## config.mk

```make
export PLATFORM = ihp-sg13g2
export DESIGN_NAME = uart_wb_bridge
export DESIGN_NICKNAME = d
export VERILOG_FILES = /design/src/rtl/uart_wb_bridge.sv
export SDC_FILE = /design/constraint.sdc
export NUM_CORES = 1
export LEC_CHECK = 0
export ABC_AREA = 1
export BUFFER_PORTS_ARGS = -buffer_cell sg13g2_buf_4
export CAP_MARGIN = 20
export CORE_MARGIN = 25
export CORE_UTILIZATION = 60
export DETAILED_ROUTE_END_ITERATION = 8
export PLACE_DENSITY = 0.94
export RECOVER_POWER = 25
export SLEW_MARGIN = 20
export SYNTH_ARGS = -nofsm -noshare
export SYNTH_HDL_FRONTEND = slang
export SYNTH_SLANG_ARGS = --single-unit
```

## constraint.sdc

```tcl
create_clock -name clk -period 5.57 [get_ports clk]
set_clock_uncertainty 0.15 [all_clocks]
set_input_delay 0.2785 -clock clk [delete_from_list [all_inputs] [get_ports clk]]
set_output_delay 0.2785 -clock clk [all_outputs]
set_load 0.02 [all_outputs]
```

## src/rtl/uart_wb_bridge.sv

```systemverilog
// uart_wb_bridge: turns UART command bytes into single 8-bit Wishbone cycles
// and returns one response byte per completed read, write or ack timeout.
//
// state    | meaning
// ---------+------------------------------------------------------------
// IDLE     | waiting for a command header {rw, adr[6:0]}
// GET_DATA | write header seen, waiting for the data byte (byte timer)
// WB_CYCLE | stb/cyc asserted, waiting for wb_ack_i (ack timer)
// RESP     | tx_valid held with a constant tx_data until tx_ready

`timescale 1ns/1ps

module uart_wb_bridge #(
  parameter logic [15:0] ACK_TIMEOUT  = 16'd255,
  parameter logic [15:0] BYTE_TIMEOUT = 16'd4095,
  parameter bit          WR_RESP      = 1'b1,
  parameter logic [7:0]  WR_OK_BYTE   = 8'h00,
  parameter logic [7:0]  ERR_BYTE     = 8'hEE
) (
  input  logic       clk,
  input  logic       rst,
  input  logic [7:0] rx_data,
  input  logic       rx_valid,
  output logic [7:0] tx_data,
  output logic       tx_valid,
  input  logic       tx_ready,
  output logic [6:0] wb_adr_o,
  output logic [7:0] wb_dat_o,
  input  logic [7:0] wb_dat_i,
  output logic       wb_we_o,
  output logic       wb_stb_o,
  output logic       wb_cyc_o,
  input  logic       wb_ack_i,
  output logic       overrun
);

  typedef enum logic [1:0] {
    IDLE     = 2'd0,
    GET_DATA = 2'd1,
    WB_CYCLE = 2'd2,
    RESP     = 2'd3
  } state_t;

  state_t      state;
  logic [15:0] byte_timer;
  logic [15:0] ack_timer;
  logic [15:0] byte_timer_nxt;
  logic [15:0] ack_timer_nxt;

  // Saturating increments: the timers stop at all-ones instead of wrapping.
  always_comb begin
    byte_timer_nxt = (byte_timer == 16'hFFFF) ? byte_timer : byte_timer + 16'd1;
    ack_timer_nxt  = (ack_timer  == 16'hFFFF) ? ack_timer  : ack_timer  + 16'd1;
  end

  // Command sequencer; every output is a register updated here.
  always_ff @(posedge clk) begin
    if (rst) begin
      state      <= IDLE;
      byte_timer <= 16'd0;
      ack_timer  <= 16'd0;
      tx_data    <= 8'd0;
      tx_valid   <= 1'b0;
      wb_adr_o   <= 7'd0;
      wb_dat_o   <= 8'd0;
      wb_we_o    <= 1'b0;
      wb_stb_o   <= 1'b0;
      wb_cyc_o   <= 1'b0;
      overrun    <= 1'b0;
    end else begin
      case (state)
        IDLE: begin
          if (rx_valid) begin
            wb_adr_o <= rx_data[6:0];
            wb_we_o  <= rx_data[7];
            if (rx_data[7]) begin
              byte_timer <= 16'd0;
              state      <= GET_DATA;
            end else begin
              // Strobe rises together with the state change so a one-cycle
              // ack slave completes two edges after the header.
              ack_timer <= 16'd0;
              wb_stb_o  <= 1'b1;
              wb_cyc_o  <= 1'b1;
              state     <= WB_CYCLE;
            end
          end
        end

        GET_DATA: begin
          if (rx_valid) begin
            wb_dat_o  <= rx_data;
            ack_timer <= 16'd0;
            wb_stb_o  <= 1'b1;
            wb_cyc_o  <= 1'b1;
            state     <= WB_CYCLE;
          end else if (byte_timer_nxt >= BYTE_TIMEOUT) begin
            // Data byte never came: drop the command silently.
            byte_timer <= 16'd0;
            state      <= IDLE;
          end else begin
            byte_timer <= byte_timer_nxt;
          end
        end

        WB_CYCLE: begin
          if (rx_valid) begin
            overrun <= 1'b1;
          end
          if (wb_ack_i) begin
            wb_stb_o <= 1'b0;
            wb_cyc_o <= 1'b0;
            if (!wb_we_o) begin
              tx_data  <= wb_dat_i;
              tx_valid <= 1'b1;
              state    <= RESP;
            end else if (WR_RESP) begin
              tx_data  <= WR_OK_BYTE;
              tx_valid <= 1'b1;
              state    <= RESP;
            end else begin
              state <= IDLE;
            end
          end else if (ack_timer_nxt >= ACK_TIMEOUT) begin
            // Slave is unresponsive: abandon the cycle and report it.
            wb_stb_o <= 1'b0;
            wb_cyc_o <= 1'b0;
            tx_data  <= ERR_BYTE;
            tx_valid <= 1'b1;
            state    <= RESP;
          end else begin
            ack_timer <= ack_timer_nxt;
          end
        end

        RESP: begin
          if (rx_valid) begin
            overrun <= 1'b1;
          end
          if (tx_ready) begin
            tx_valid <= 1'b0;
            state    <= IDLE;
          end
        end

        default: begin
          state <= IDLE;
        end
      endcase
    end
  end

endmodule

```

==> flow_metrics.py, run 1 <==
metrics = {
    "run_status": {
        "status": "finished with violations",
        "violations": "max-fanout violations",
    },
    "worst_hold_path": {
        "min_from": "rx_valid",
        "hold_path_end": "overrun$_SDFFE_PP0P_",
        "hold_path.class": "input port to register",
        "hold_depth": 3,
    },
    "run": {
        "drv_cap": 0,
    },
    "clocking": {
        "clk_pin_slew_ns": 0.03,
        "numCtsBuffers": 17,
        "cts_buffer_depth": 2,
        "hold_buffers": 9,
        "cts.htree.levels": 4,
        "cts_tree": "done",
        "root_buffer": "buf_4",
        "numClockSinks": 57,
        "cts_setup_buffers": 0,
        "post_cts_resized": 0,
        "clk_latency_ns": 0.33,
    },
    "setup_path": {
        "r2r_setup_slack_ns": 2.59,
        "crit_family": "simple AND/OR/NAND/NOR gates",
        "path_cells": "nand2_2 -> nor3_2 -> nand3_1 -> nor3_2 -> nand3_1 -> nor3_2 -> nand3_1 -> nor3_2 -> buf_1 -> a21oi_1 -> nor2_2 -> nand2_2 -> nand2_2 -> nand2_2 -> inv_2 -> buf_1 -> o21ai_1 -> a21oi_1",
        "regToRegStartpoint": "ack_timer[0]$_SDFFE_PP0P_",
        "cp.arrival_ns": 3.01,
        "reg2reg_depth": 18,
        "crit_path_max_incr_delay_ns": 0.24,
        "critPathLaunchType": "register",
        "required_ns": 5.61,
        "worst-setup-path-type": "register to register",
        "cpMaxStageDelayCell": "dfrbpq_1",
        "cp-end-kind": "register",
        "rr_endpoint": "tx_data[7]$_SDFFE_PP0P_",
        "critPathBufInv": 3,
        "critPathMaxFanout": 8,
    },
    "layout": {
        "nets": 499,
        "multi_input_area_um2": 2030,
        "drive_gt1_share_pct": 11.8,
        "design_area_um2": 6770,
        "areaGrowthSynthToFinish_pct": 28.9,
        "fill_cells": 306,
        "fin_cells": 483,
        "diodes": 0,
        "seq_area_um2": 2790,
    },
    "placed_design": {
        "place.gp.congestion": 0.502,
        "place_area_um2": 6340,
        "hpwl_um": 8500,
        "portBuffers": 48,
        "dp_cells": 450,
    },
    "logic_synthesis": {
        "netlist_area_um2": 5250,
        "avgSynthCellArea_um2": 15.3,
        "synth_cells": 343,
        "yosysWarnings": 1,
        "ys_seq_elements": 57,
        "synth.distinct_cells": 29,
        "ys_seq_area_share_pct": 53.2,
    },
    "pwr": {
        "power_density_nw_per_um2": 156,
        "p_sw_share_pct": 19.8,
        "p_leak_nw": 156,
        "ir_drop_uv": 1530,
        "p_int_uw": 846,
        "clkPwrFrac_pct": 32.6,
        "power_frac_seq_pct": 56.7,
        "power.switching_uw": 209,
        "power_frac_comb_pct": 10.7,
    },
    "timing": {
        "finalCriticalPeriod_ns": 2.98,
        "finalHoldViolCount": 0,
        "fin_setup_tns_ns": 0,
        "fmax_mhz": 336,
        "final_max_slew_viol_count": 0,
        "relSlewSlack_pct": 90.2,
        "rsz0062_at_grt": "false",
        "drv_fanout": 1,
        "finalSetupViolations": 0,
        "tightest_slew_ns": 0.246,
        "finalCritPeriodShare_pct": 53.4,
    },
    "grt": {
        "antenna_found_initial": 0,
        "grt_max_degree": 17,
        "grt_usage_pct": 8.34,
        "grt_pass1_wl_um": 18300,
        "overflow": 0,
        "grt_pass1_vias": 2782,
    },
    "floorplanning": {
        "ios": 49,
        "n_tap_cell": 0,
        "die_h_um": 144,
        "die_w_um": 144,
        "row_count": 24,
        "start_util_pct": 62.2,
        "die_area_um2": 20600,
        "core_area_um2": 8450,
    },
    "route": {
        "viasPerCell": 5.67,
        "first_pass_iters": 4,
        "metal3_wirelength_um": 3940,
        "metal4_length_um": 910,
        "num_vias": 2740,
        "wl_metal2_um": 6910,
        "wire_per_inst_um": 24.4,
        "antenna_left": 0,
        "drcViolationCount": 0,
        "drt_iter0_markers": 254,
        "routed_wl_um": 11800,
    },
}
synthesized netlist by cell type:
master | n | area [um2]
nor4_1 | 1 | 10.9
o21ai_1 | 36 | 327
nor3_2 | 4 | 65.3
inv_4 | 1 | 10.9
nand4_1 | 3 | 32.7
nand2_2 | 5 | 54.4
or2_1 | 1 | 9.07
xor2_1 | 5 | 72.6
nor2_2 | 2 | 21.8
buf_1 | 10 | 72.6
buf_8 | 2 | 47.2
xnor2_1 | 7 | 102
a221oi_1 | 1 | 14.5
tiehi | 1 | 7.26
inv_2 | 1 | 7.26
and3_1 | 2 | 25.4
a21oi_1 | 58 | 526
inv_1 | 52 | 283
a22oi_1 | 1 | 10.8
nand3b_1 | 2 | 25.4
dfrbpq_1 | 57 | 2790
nand2_1 | 27 | 196
nand3_1 | 11 | 99.8
nand2b_1 | 2 | 18.1
nor2b_1 | 6 | 54.4
a21o_1 | 2 | 25.4
nor3_1 | 15 | 136
and2_1 | 1 | 9.07
nor2_1 | 27 | 196
layout make-up:
cell class	count	area share (%)
Inverter	54	4.45
Tie cell	57	6.11
Timing Repair Buffer	72	11.8
Sequential cell	57	41.2
Multi-Input combinational cell	219	30.0
Clock inverter	7	0.563
Clock buffer	17	5.79
power groups by stage:
stage | clock [mW] | sequential [mW] | combinational [mW]
3_3_place_gp | 0 | 0.603 | 0.109
4_1_cts | 0.345 | 0.599 | 0.120
3_5_place_dp | 0 | 0.604 | 0.114
6_report | 0.344 | 0.599 | 0.113
2_1_floorplan | 0 | 0.610 | 0.0548
5_1_grt | 0.369 | 0.600 | 0.124
cell families after synthesis:
logic type | synth area share (%)
compound gates | 17.2
other cells | 0.138
buf+inv | 8.01
flops | 53.2
xor+xnor | 3.32
simple gates | 18.2
metrics by stage:
step / total power [mW] / setup slack, ns / util (%) / hold slack [ns]
6_report: 1.06 / 2.59 / 80.1 / 0.0231
5_1_grt: 1.09 / 2.30 / 80.1 / 0.00518
4_1_cts: 1.06 / 2.69 / 81.9 / 0.0165
3_5_place_dp: 0.718 / 2.73 / 75.1 / 0.140
3_3_place_gp: 0.712 / 2.96 / 75.1 / 0.124
2_1_floorplan: 0.665 / 3.31 / - / 0.119
layer usage:
metal | share of wire (%) | global-route usage (%)
Metal5 | 0 | 0
Metal4 | 7.7 | 1.33
Metal2 | 59 | 23.8
Metal3 | 34 | 10.1
worst register-to-register path: stages, from the launching register on:
cell	delay [ns]
dfrbpq_1	0.24
nand2_2	0.09
nor3_2	0.14
nand3_1	0.21
nor3_2	0.18
nand3_1	0.23
nor3_2	0.16
nand3_1	0.19
nor3_2	0.23
buf_1	0.20
a21oi_1	0.07
nor2_2	0.08
nand2_2	0.06
nand2_2	0.04
nand2_2	0.10
inv_2	0.09
buf_1	0.17
o21ai_1	0.09
a21oi_1	0.13
cells in the final DEF (no fill, tap or decap), drive strengths merged, types with 2 or more instances in the layout:
cell type and n:
buf 80, inv 61, a21oi 58, dfrbpq 57, tiehi 57, o21ai 36
nand2 32, nor2 29, nor3 19, nand3 11, dlygate4sd3 9, xnor2 7
nor2b 6, xor2 5, nand4 3, a21o 2, nand3b 2, and3 2
nand2b 2
flip-flops by register name, summed over array words and instances (netlist names):
signal,cells
tx_data,8
ack_timer,16
wb_adr_o,7
wb_we_o,1
wb_cyc_o,1
wb_dat_o,8
byte_timer,12
state,2
overrun,1
tx_valid,1
worst max path at each step:
| stage | start | endpoint | cells after the start |
|---|---|---|---|
| finish | ack_timer[0]$_SDFFE_PP0P_ | tx_data[7]$_SDFFE_PP0P_ | 18 |
| global route | ack_timer[0]$_SDFFE_PP0P_ | tx_data[7]$_SDFFE_PP0P_ | 18 |
| CTS | ack_timer[0]$_SDFFE_PP0P_ | ack_timer[1]$_SDFFE_PP0P_ | 18 |
| detailed placement | ack_timer[0]$_SDFFE_PP0P_ | ack_timer[1]$_SDFFE_PP0P_ | 18 |
| global placement | ack_timer[0]$_SDFFE_PP0P_ | tx_data[1]$_SDFFE_PP0P_ | 18 |
| floorplan | ack_timer[0]$_SDFFE_PP0P_ | tx_data[4]$_SDFFE_PP0P_ | 18 |
Power figures use the tool's default switching activity.
==> run 2: changes to the inputs <==
Settings changed: CORE_UTILIZATION 60 to 56, PLACE_DENSITY 0.94 to 0.89.
Clock period 5.57 ns to 2.9 ns, I/O delays scaled along.
==> run 2 against run 1 <==
Net effect:
- the run still ends with max-fanout violations unresolved
- critical path depth unchanged
- clock-buffer cell count unchanged
- register-to-register slack got worse by 2.5 ns
- fmax increased by 7.2%
- total power increased by 94%
- clock power increased by 95%
- global-route usage decreased by 0.40 points
- die area increased by 4.6%
- wire length increased by 4.8%
- via count increased by 8.6%
- critical endpoint is now tx_data[1]$_SDFFE_PP0P_
==> flow_metrics.py, run 2 (synthesis gave the netlist of run 1 again) <==
metrics = {
    "route": {
        "routed_wl_um": 12300,
        "antenna_left": 0,
        "num_vias": 2975,
        "drcViolationCount": 0,
        "first_pass_iters": 5,
        "wire_per_inst_um": 24.6,
        "viasPerCell": 5.94,
        "drt_iter0_markers": 300,
    },
    "clocking": {
        "numClockSinks": 57,
        "cts.htree.levels": 4,
        "numCtsBuffers": 17,
        "cts_tree": "done",
        "clk_pin_slew_ns": 0.03,
        "cts_buffer_depth": 2,
        "root_buffer": "buf_4",
        "clk_latency_ns": 0.34,
        "post_cts_resized": 0,
    },
    "setup_path": {
        "path_cells": "nand2_2 -> nor3_2 -> nand3_1 -> nor3_2 -> nand3_1 -> nor3_2 -> nand3_1 -> nor3_2 -> buf_8 -> a21oi_1 -> nor2_2 -> nand2_2 -> nand2_2 -> nand2_2 -> inv_2 -> buf_1 -> o21ai_1 -> a21oi_1",
        "crit_family": "simple AND/OR/NAND/NOR gates",
        "cpMaxStageDelayCell": "dfrbpq_1",
        "critPathMaxFanout": 7,
        "required_ns": 2.97,
        "reg2reg_depth": 18,
        "r2r_setup_slack_ns": 0.12,
        "worst-setup-path-type": "register to register",
        "critPathLaunchType": "register",
        "cp.arrival_ns": 2.84,
        "regToRegStartpoint": "ack_timer[1]$_SDFFE_PP0P_",
        "cp.depth": 18,
        "crit_path_max_incr_delay_ns": 0.24,
        "rr_endpoint": "tx_data[1]$_SDFFE_PP0P_",
        "cp-end-kind": "register",
        "critPathBufInv": 3,
    },
    "layout": {
        "design_area_um2": 7040,
        "areaGrowthSynthToFinish_pct": 34.1,
        "diodes": 0,
        "top_register": "ack_timer",
        "seq_area_um2": 2790,
        "nets": 517,
        "final_cell_mix": "inv_1 (59), a21oi_1 (58), dfrbpq_1 (57), tiehi (57), buf_1 (39)",
        "final_common_cell": "inv_1",
        "drive_gt1_share_pct": 11.8,
        "multi_input_area_um2": 2030,
        "reg_top3": "ack_timer x16, byte_timer x12",
        "fill_cells": 348,
        "fin_cells": 501,
        "largest_reg_flops": 16,
    },
    "placed_design": {
        "portBuffers": 48,
        "place_area_um2": 6340,
        "place.gp.congestion": 0.481,
        "hpwl_um": 7860,
        "dp_cells": 450,
    },
    "grt": {
        "grt_pass1_wl_um": 18700,
        "globalRoutemetal3Util_pct": 9.46,
        "grt_max_degree": 17,
        "grt_usage_pct": 7.95,
        "top_usage_layer": "Metal2",
        "use_metal2_pct": 23.5,
        "grt_pass1_vias": 2715,
        "overflow": 0,
        "grt_util_metal4_pct": 0.639,
        "antenna_found_initial": 0,
    },
    "pwr": {
        "power_density_nw_per_um2": 291,
        "p_leak_nw": 181,
        "post-layout-total-power_mw": 2.05,
        "ir_drop_uv": 2440,
    },
    "timing": {
        "finalCriticalPeriod_ns": 2.78,
        "finalSetupViolations": 0,
        "finalHoldViolCount": 0,
        "fmax_mhz": 360,
        "finalCritPeriodShare_pct": 95.8,
        "relSlewSlack_pct": 91.4,
        "final_max_slew_viol_count": 0,
        "drv_fanout": 1,
        "tightest_slew_ns": 0.217,
    },
    "run": {
        "drv_cap": 0,
    },
    "floorplanning": {
        "die_h_um": 147,
        "die_area_um2": 21600,
        "core_area_um2": 9070,
        "row_count": 25,
        "n_tap_cell": 0,
        "die_w_um": 147,
        "start_util_pct": 57.9,
        "ios": 49,
    },
    "run_status": {
        "status": "finished with violations",
        "violations": "max-fanout violations",
    },
    "worst_hold_path": {
        "hold_path.class": "input port to register",
        "hold_path_end": "tx_data[1]$_SDFFE_PP0P_",
        "hold_depth": 4,
        "min_from": "wb_ack_i",
    },
}
## run 2: cell types whose count changed in the layout (fill, tap and decap cells not counted)
cell,delta
buf_1,+3
buf_4,+1
dlygate4sd3_1,+13
buf_8,+1
## run 2: worst max path at each step
| stage | to | start |
|---|---|---|
| finish | tx_data[1]$_SDFFE_PP0P_ | ack_timer[1]$_SDFFE_PP0P_ |
| global route | tx_data[1]$_SDFFE_PP0P_ | ack_timer[1]$_SDFFE_PP0P_ |
| CTS | tx_data[1]$_SDFFE_PP0P_ | ack_timer[0]$_SDFFE_PP0P_ |
| detailed placement | tx_data[1]$_SDFFE_PP0P_ | ack_timer[0]$_SDFFE_PP0P_ |
| global placement | tx_data[5]$_SDFFE_PP0P_ | ack_timer[0]$_SDFFE_PP0P_ |
| floorplan | tx_data[4]$_SDFFE_PP0P_ | ack_timer[0]$_SDFFE_PP0P_ |
## run 2: metrics by stage
step | hold WS [ns] | setup WS [ns] | utilization (%) | setup TNS (ns)
after floorplan | 0.0943 | 0.636 | - | 0
after global placement | 0.128 | 0.446 | 69.9 | 0
after detailed placement | 0.136 | 0.161 | 69.9 | 0
after CTS | 0.000653 | 0.108 | 78.6 | 0
after global routing | 0.0196 | -0.119 | 77.6 | -1.43
final | 0.0125 | 0.123 | 77.6 | 0
## run 2: area by class of cell
| type | count | share of cell area, % |
|---|---|---|
| flip-flops and latches | 57 | 39.7 |
| multi-input cells | 219 | 28.9 |
| repair buffers | 90 | 15.2 |
| tie cells | 57 | 5.87 |
| clock buffers | 17 | 5.57 |
| inverters | 54 | 4.28 |
| clock inverters | 7 | 0.541 |
## run 2: metal layers
layer   part of all wire, %  vias up  routed length, um
Metal1                    -     1428                  -
Metal2                   57     1352               7010
Metal3                   33      190               4110
Metal4                  9.6        5               1180
Metal5                 0.19        -                 23
## run 2: power breakdown
group	switching [mW]	internal [mW]	total [mW]
Sequential	0.0232	1.13	1.15
Clock	0.247	0.423	0.670
Combinational	0.144	0.0878	0.232
Total	0.414	1.64	2.05
## run 2: tightest hold or removal path, stage by stage
cell and delay, ns:
buf_4 0.06, inv_1 0.10, a21oi_1 0.09, a21oi_1 0.07
## run 2: timing repair
item,CTS,global route
hold buffers,22,0
setup endpoints to repair,0,24
setup buffers,0,5
hold endpoints to repair,35,0
==> run 3: changes to the inputs <==
Settings changed: CORE_MARGIN 25 to 22.
==> run 3 against run 2 <==
Net effect:
- the flow still finishes with violations (max-fanout violations)
- global-route usage rose by 0.28 points
- clock-buffer cell count did not move
- first-iteration DRC count decreased by 18%
- via count shrank 3.5%
- sequential share of layout area fell by 0.26 points
- clock power fell by 1%
- cell count is 1.6% higher
- design area increased by 0.67%
- critical path depth unchanged
- largest cell class unchanged
==> flow_metrics.py, run 3 (synthesis gave the netlist of run 1 again) <==
metrics = {
    "route": {
        "drt_iter0_markers": 247,
        "wire_per_inst_um": 23.6,
        "first_pass_iters": 4,
        "drcViolationCount": 0,
        "antenna_left": 0,
        "wl_metal2_um": 7190,
        "num_vias": 2872,
        "routed_wl_um": 12000,
        "viasPerCell": 5.64,
        "metal4_length_um": 790,
        "metal3_wirelength_um": 3990,
    },
    "setup_path": {
        "reg2reg_depth": 18,
        "regToRegStartpoint": "ack_timer[0]$_SDFFE_PP0P_",
        "critPathLaunchType": "register",
        "cp.arrival_ns": 2.77,
        "rr_endpoint": "tx_data[1]$_SDFFE_PP0P_",
        "cpMaxStageDelayCell": "dfrbpq_1",
        "path_cells": "nand2_2 -> nor3_2 -> nand3_1 -> nor3_2 -> nand3_1 -> nor3_2 -> nand3_1 -> nor3_2 -> buf_2 -> a21oi_1 -> nor2_2 -> nand2_2 -> nand2_2 -> nand2_2 -> inv_2 -> buf_2 -> o21ai_1 -> a21oi_2",
        "critPathMaxFanout": 8,
        "r2r_setup_slack_ns": 0.17,
        "cp-end-kind": "register",
        "worst-setup-path-type": "register to register",
        "crit_path_max_incr_delay_ns": 0.24,
        "required_ns": 2.95,
    },
    "worst_hold_path": {
        "hold_path_end": "tx_data[5]$_SDFFE_PP0P_",
        "min_from": "wb_ack_i",
        "hold_depth": 4,
        "hold_path.class": "input port to register",
    },
    "floorplanning": {
        "die_area_um2": 19800,
        "start_util_pct": 57.6,
        "core_area_um2": 9120,
        "die_w_um": 141,
        "n_tap_cell": 0,
        "die_h_um": 141,
        "ios": 49,
        "row_count": 25,
    },
    "layout": {
        "nets": 525,
        "drive_gt1_share_pct": 12.2,
        "reg_top3": "ack_timer x16, byte_timer x12",
        "final_util_pct": 77.8,
        "fill_cells": 379,
        "areaGrowthSynthToFinish_pct": 35.0,
        "largest_reg_flops": 16,
        "final_cell_mix": "inv_1 (59), dfrbpq_1 (57), tiehi (57)",
        "diodes": 0,
        "top_register": "ack_timer",
        "final_common_cell": "inv_1",
    },
    "run": {
        "drv_cap": 0,
    },
    "timing": {
        "final_max_slew_viol_count": 0,
        "fmax_mhz": 367,
        "finalCritPeriodShare_pct": 94.0,
        "finalCriticalPeriod_ns": 2.73,
        "finalHoldViolCount": 0,
        "finalSetupViolations": 0,
        "drv_fanout": 1,
        "tightest_slew_ns": 0.379,
        "relSlewSlack_pct": 84.9,
    },
    "grt": {
        "grt_usage_pct": 8.22,
        "grt_pass1_vias": 2648,
        "antenna_found_initial": 0,
        "grt_pass1_wl_um": 17700,
        "grt_max_degree": 17,
        "overflow": 0,
    },
    "pwr": {
        "p_leak_nw": 179,
        "post-layout-total-power_mw": 2.04,
        "ir_drop_uv": 3200,
        "power_density_nw_per_um2": 288,
    },
    "clocking": {
        "cts_tree": "done",
        "numCtsBuffers": 17,
        "clk_pin_slew_ns": 0.04,
        "root_buffer": "buf_4",
        "cts.htree.levels": 4,
        "numClockSinks": 57,
        "clk_latency_ns": 0.33,
        "cts_buffer_depth": 2,
    },
    "placed_design": {
        "place.gp.congestion": 0.522,
        "hpwl_um": 7760,
        "portBuffers": 48,
    },
    "run_status": {
        "status": "finished with violations",
        "violations": "max-fanout violations",
    },
}
run 3: what timing repair did:
| item | in CTS | in global routing |
|---|---|---|
| endpoints found under the setup margin | 7 | 22 |
| resized for setup | 0 | 4 |
| pin swaps | 1 | 6 |
| setup buffers | 1 | 12 |
| hold endpoints to repair | 35 | 0 |
| cloned | 0 | 0 |
| hold buffers | 21 | 0 |
run 3: area by class of cell:
| type | count | area [um2] | share of cell area, % |
|---|---|---|---|
| sequential | 57 | 2790 | 39.4 |
| multi-input combinational | 219 | 2040 | 28.8 |
| timing repair buffer | 98 | 1110 | 15.6 |
| tie | 57 | 414 | 5.84 |
| clock buffer | 17 | 392 | 5.53 |
| inverter | 54 | 301 | 4.25 |
| clock inverter | 7 | 38.1 | 0.537 |
run 3: per-layer routing:
layer / vias to the layer above / share of wire [%] / GRT usage (%)
Metal5: - / 0.48 / 0
Metal4: 5 / 6.6 / 0.0237
Metal3: 114 / 33 / 10.1
Metal2: 1315 / 60 / 24.8
Metal1: 1438 / - / -
run 3: worst max-delay path by stage:
stage / startpoint / endpoint / slack (ns)
floorplan: ack_timer[0]$_SDFFE_PP0P_ / tx_data[4]$_SDFFE_PP0P_ / 0.64
global placement: ack_timer[0]$_SDFFE_PP0P_ / tx_data[1]$_SDFFE_PP0P_ / 0.28
detailed placement: ack_timer[0]$_SDFFE_PP0P_ / tx_data[2]$_SDFFE_PP0P_ / 0.02
CTS: ack_timer[0]$_SDFFE_PP0P_ / tx_data[2]$_SDFFE_PP0P_ / 0.05
global route: ack_timer[0]$_SDFFE_PP0P_ / ack_timer[1]$_SDFFE_PP0P_ / -0.005
finish: ack_timer[0]$_SDFFE_PP0P_ / tx_data[1]$_SDFFE_PP0P_ / 0.17
run 3: report_power, final:
part | internal, mW | switching (mW)
Sequential | 1.13 | 0.0240
Clock | 0.422 | 0.238
Combinational | 0.0864 | 0.144
Total | 1.63 | 0.406
run 3: metrics by stage:
step / TNS, ns / instances / setup WS [ns] / instance area (um2) / hold WS [ns]
2_1_floorplan: 0 / 399 / 0.636 / 5660 / 0.0943
3_3_place_gp: 0 / 451 / 0.282 / 6350 / 0.131
3_5_place_dp: 0 / 451 / 0.0221 / 6350 / 0.131
4_1_cts: 0 / 497 / 0.0462 / 7130 / 0.000597
5_1_grt: -0.00509 / 509 / -0.00509 / 7090 / -0.00417
6_report: 0 / 509 / 0.175 / 7090 / 0.00947
run 3: worst max-delay path: cells and delay by family, from the launching register on:
| family | cells | cell delay [ns] |
|---|---|---|
| buffers and inverters | 3 | 0.40 |
| AND/OR/NAND/NOR | 12 | 1.54 |
| AO/OA/AOI/OAI | 3 | 0.25 |
| flip-flops | 1 | 0.24 |
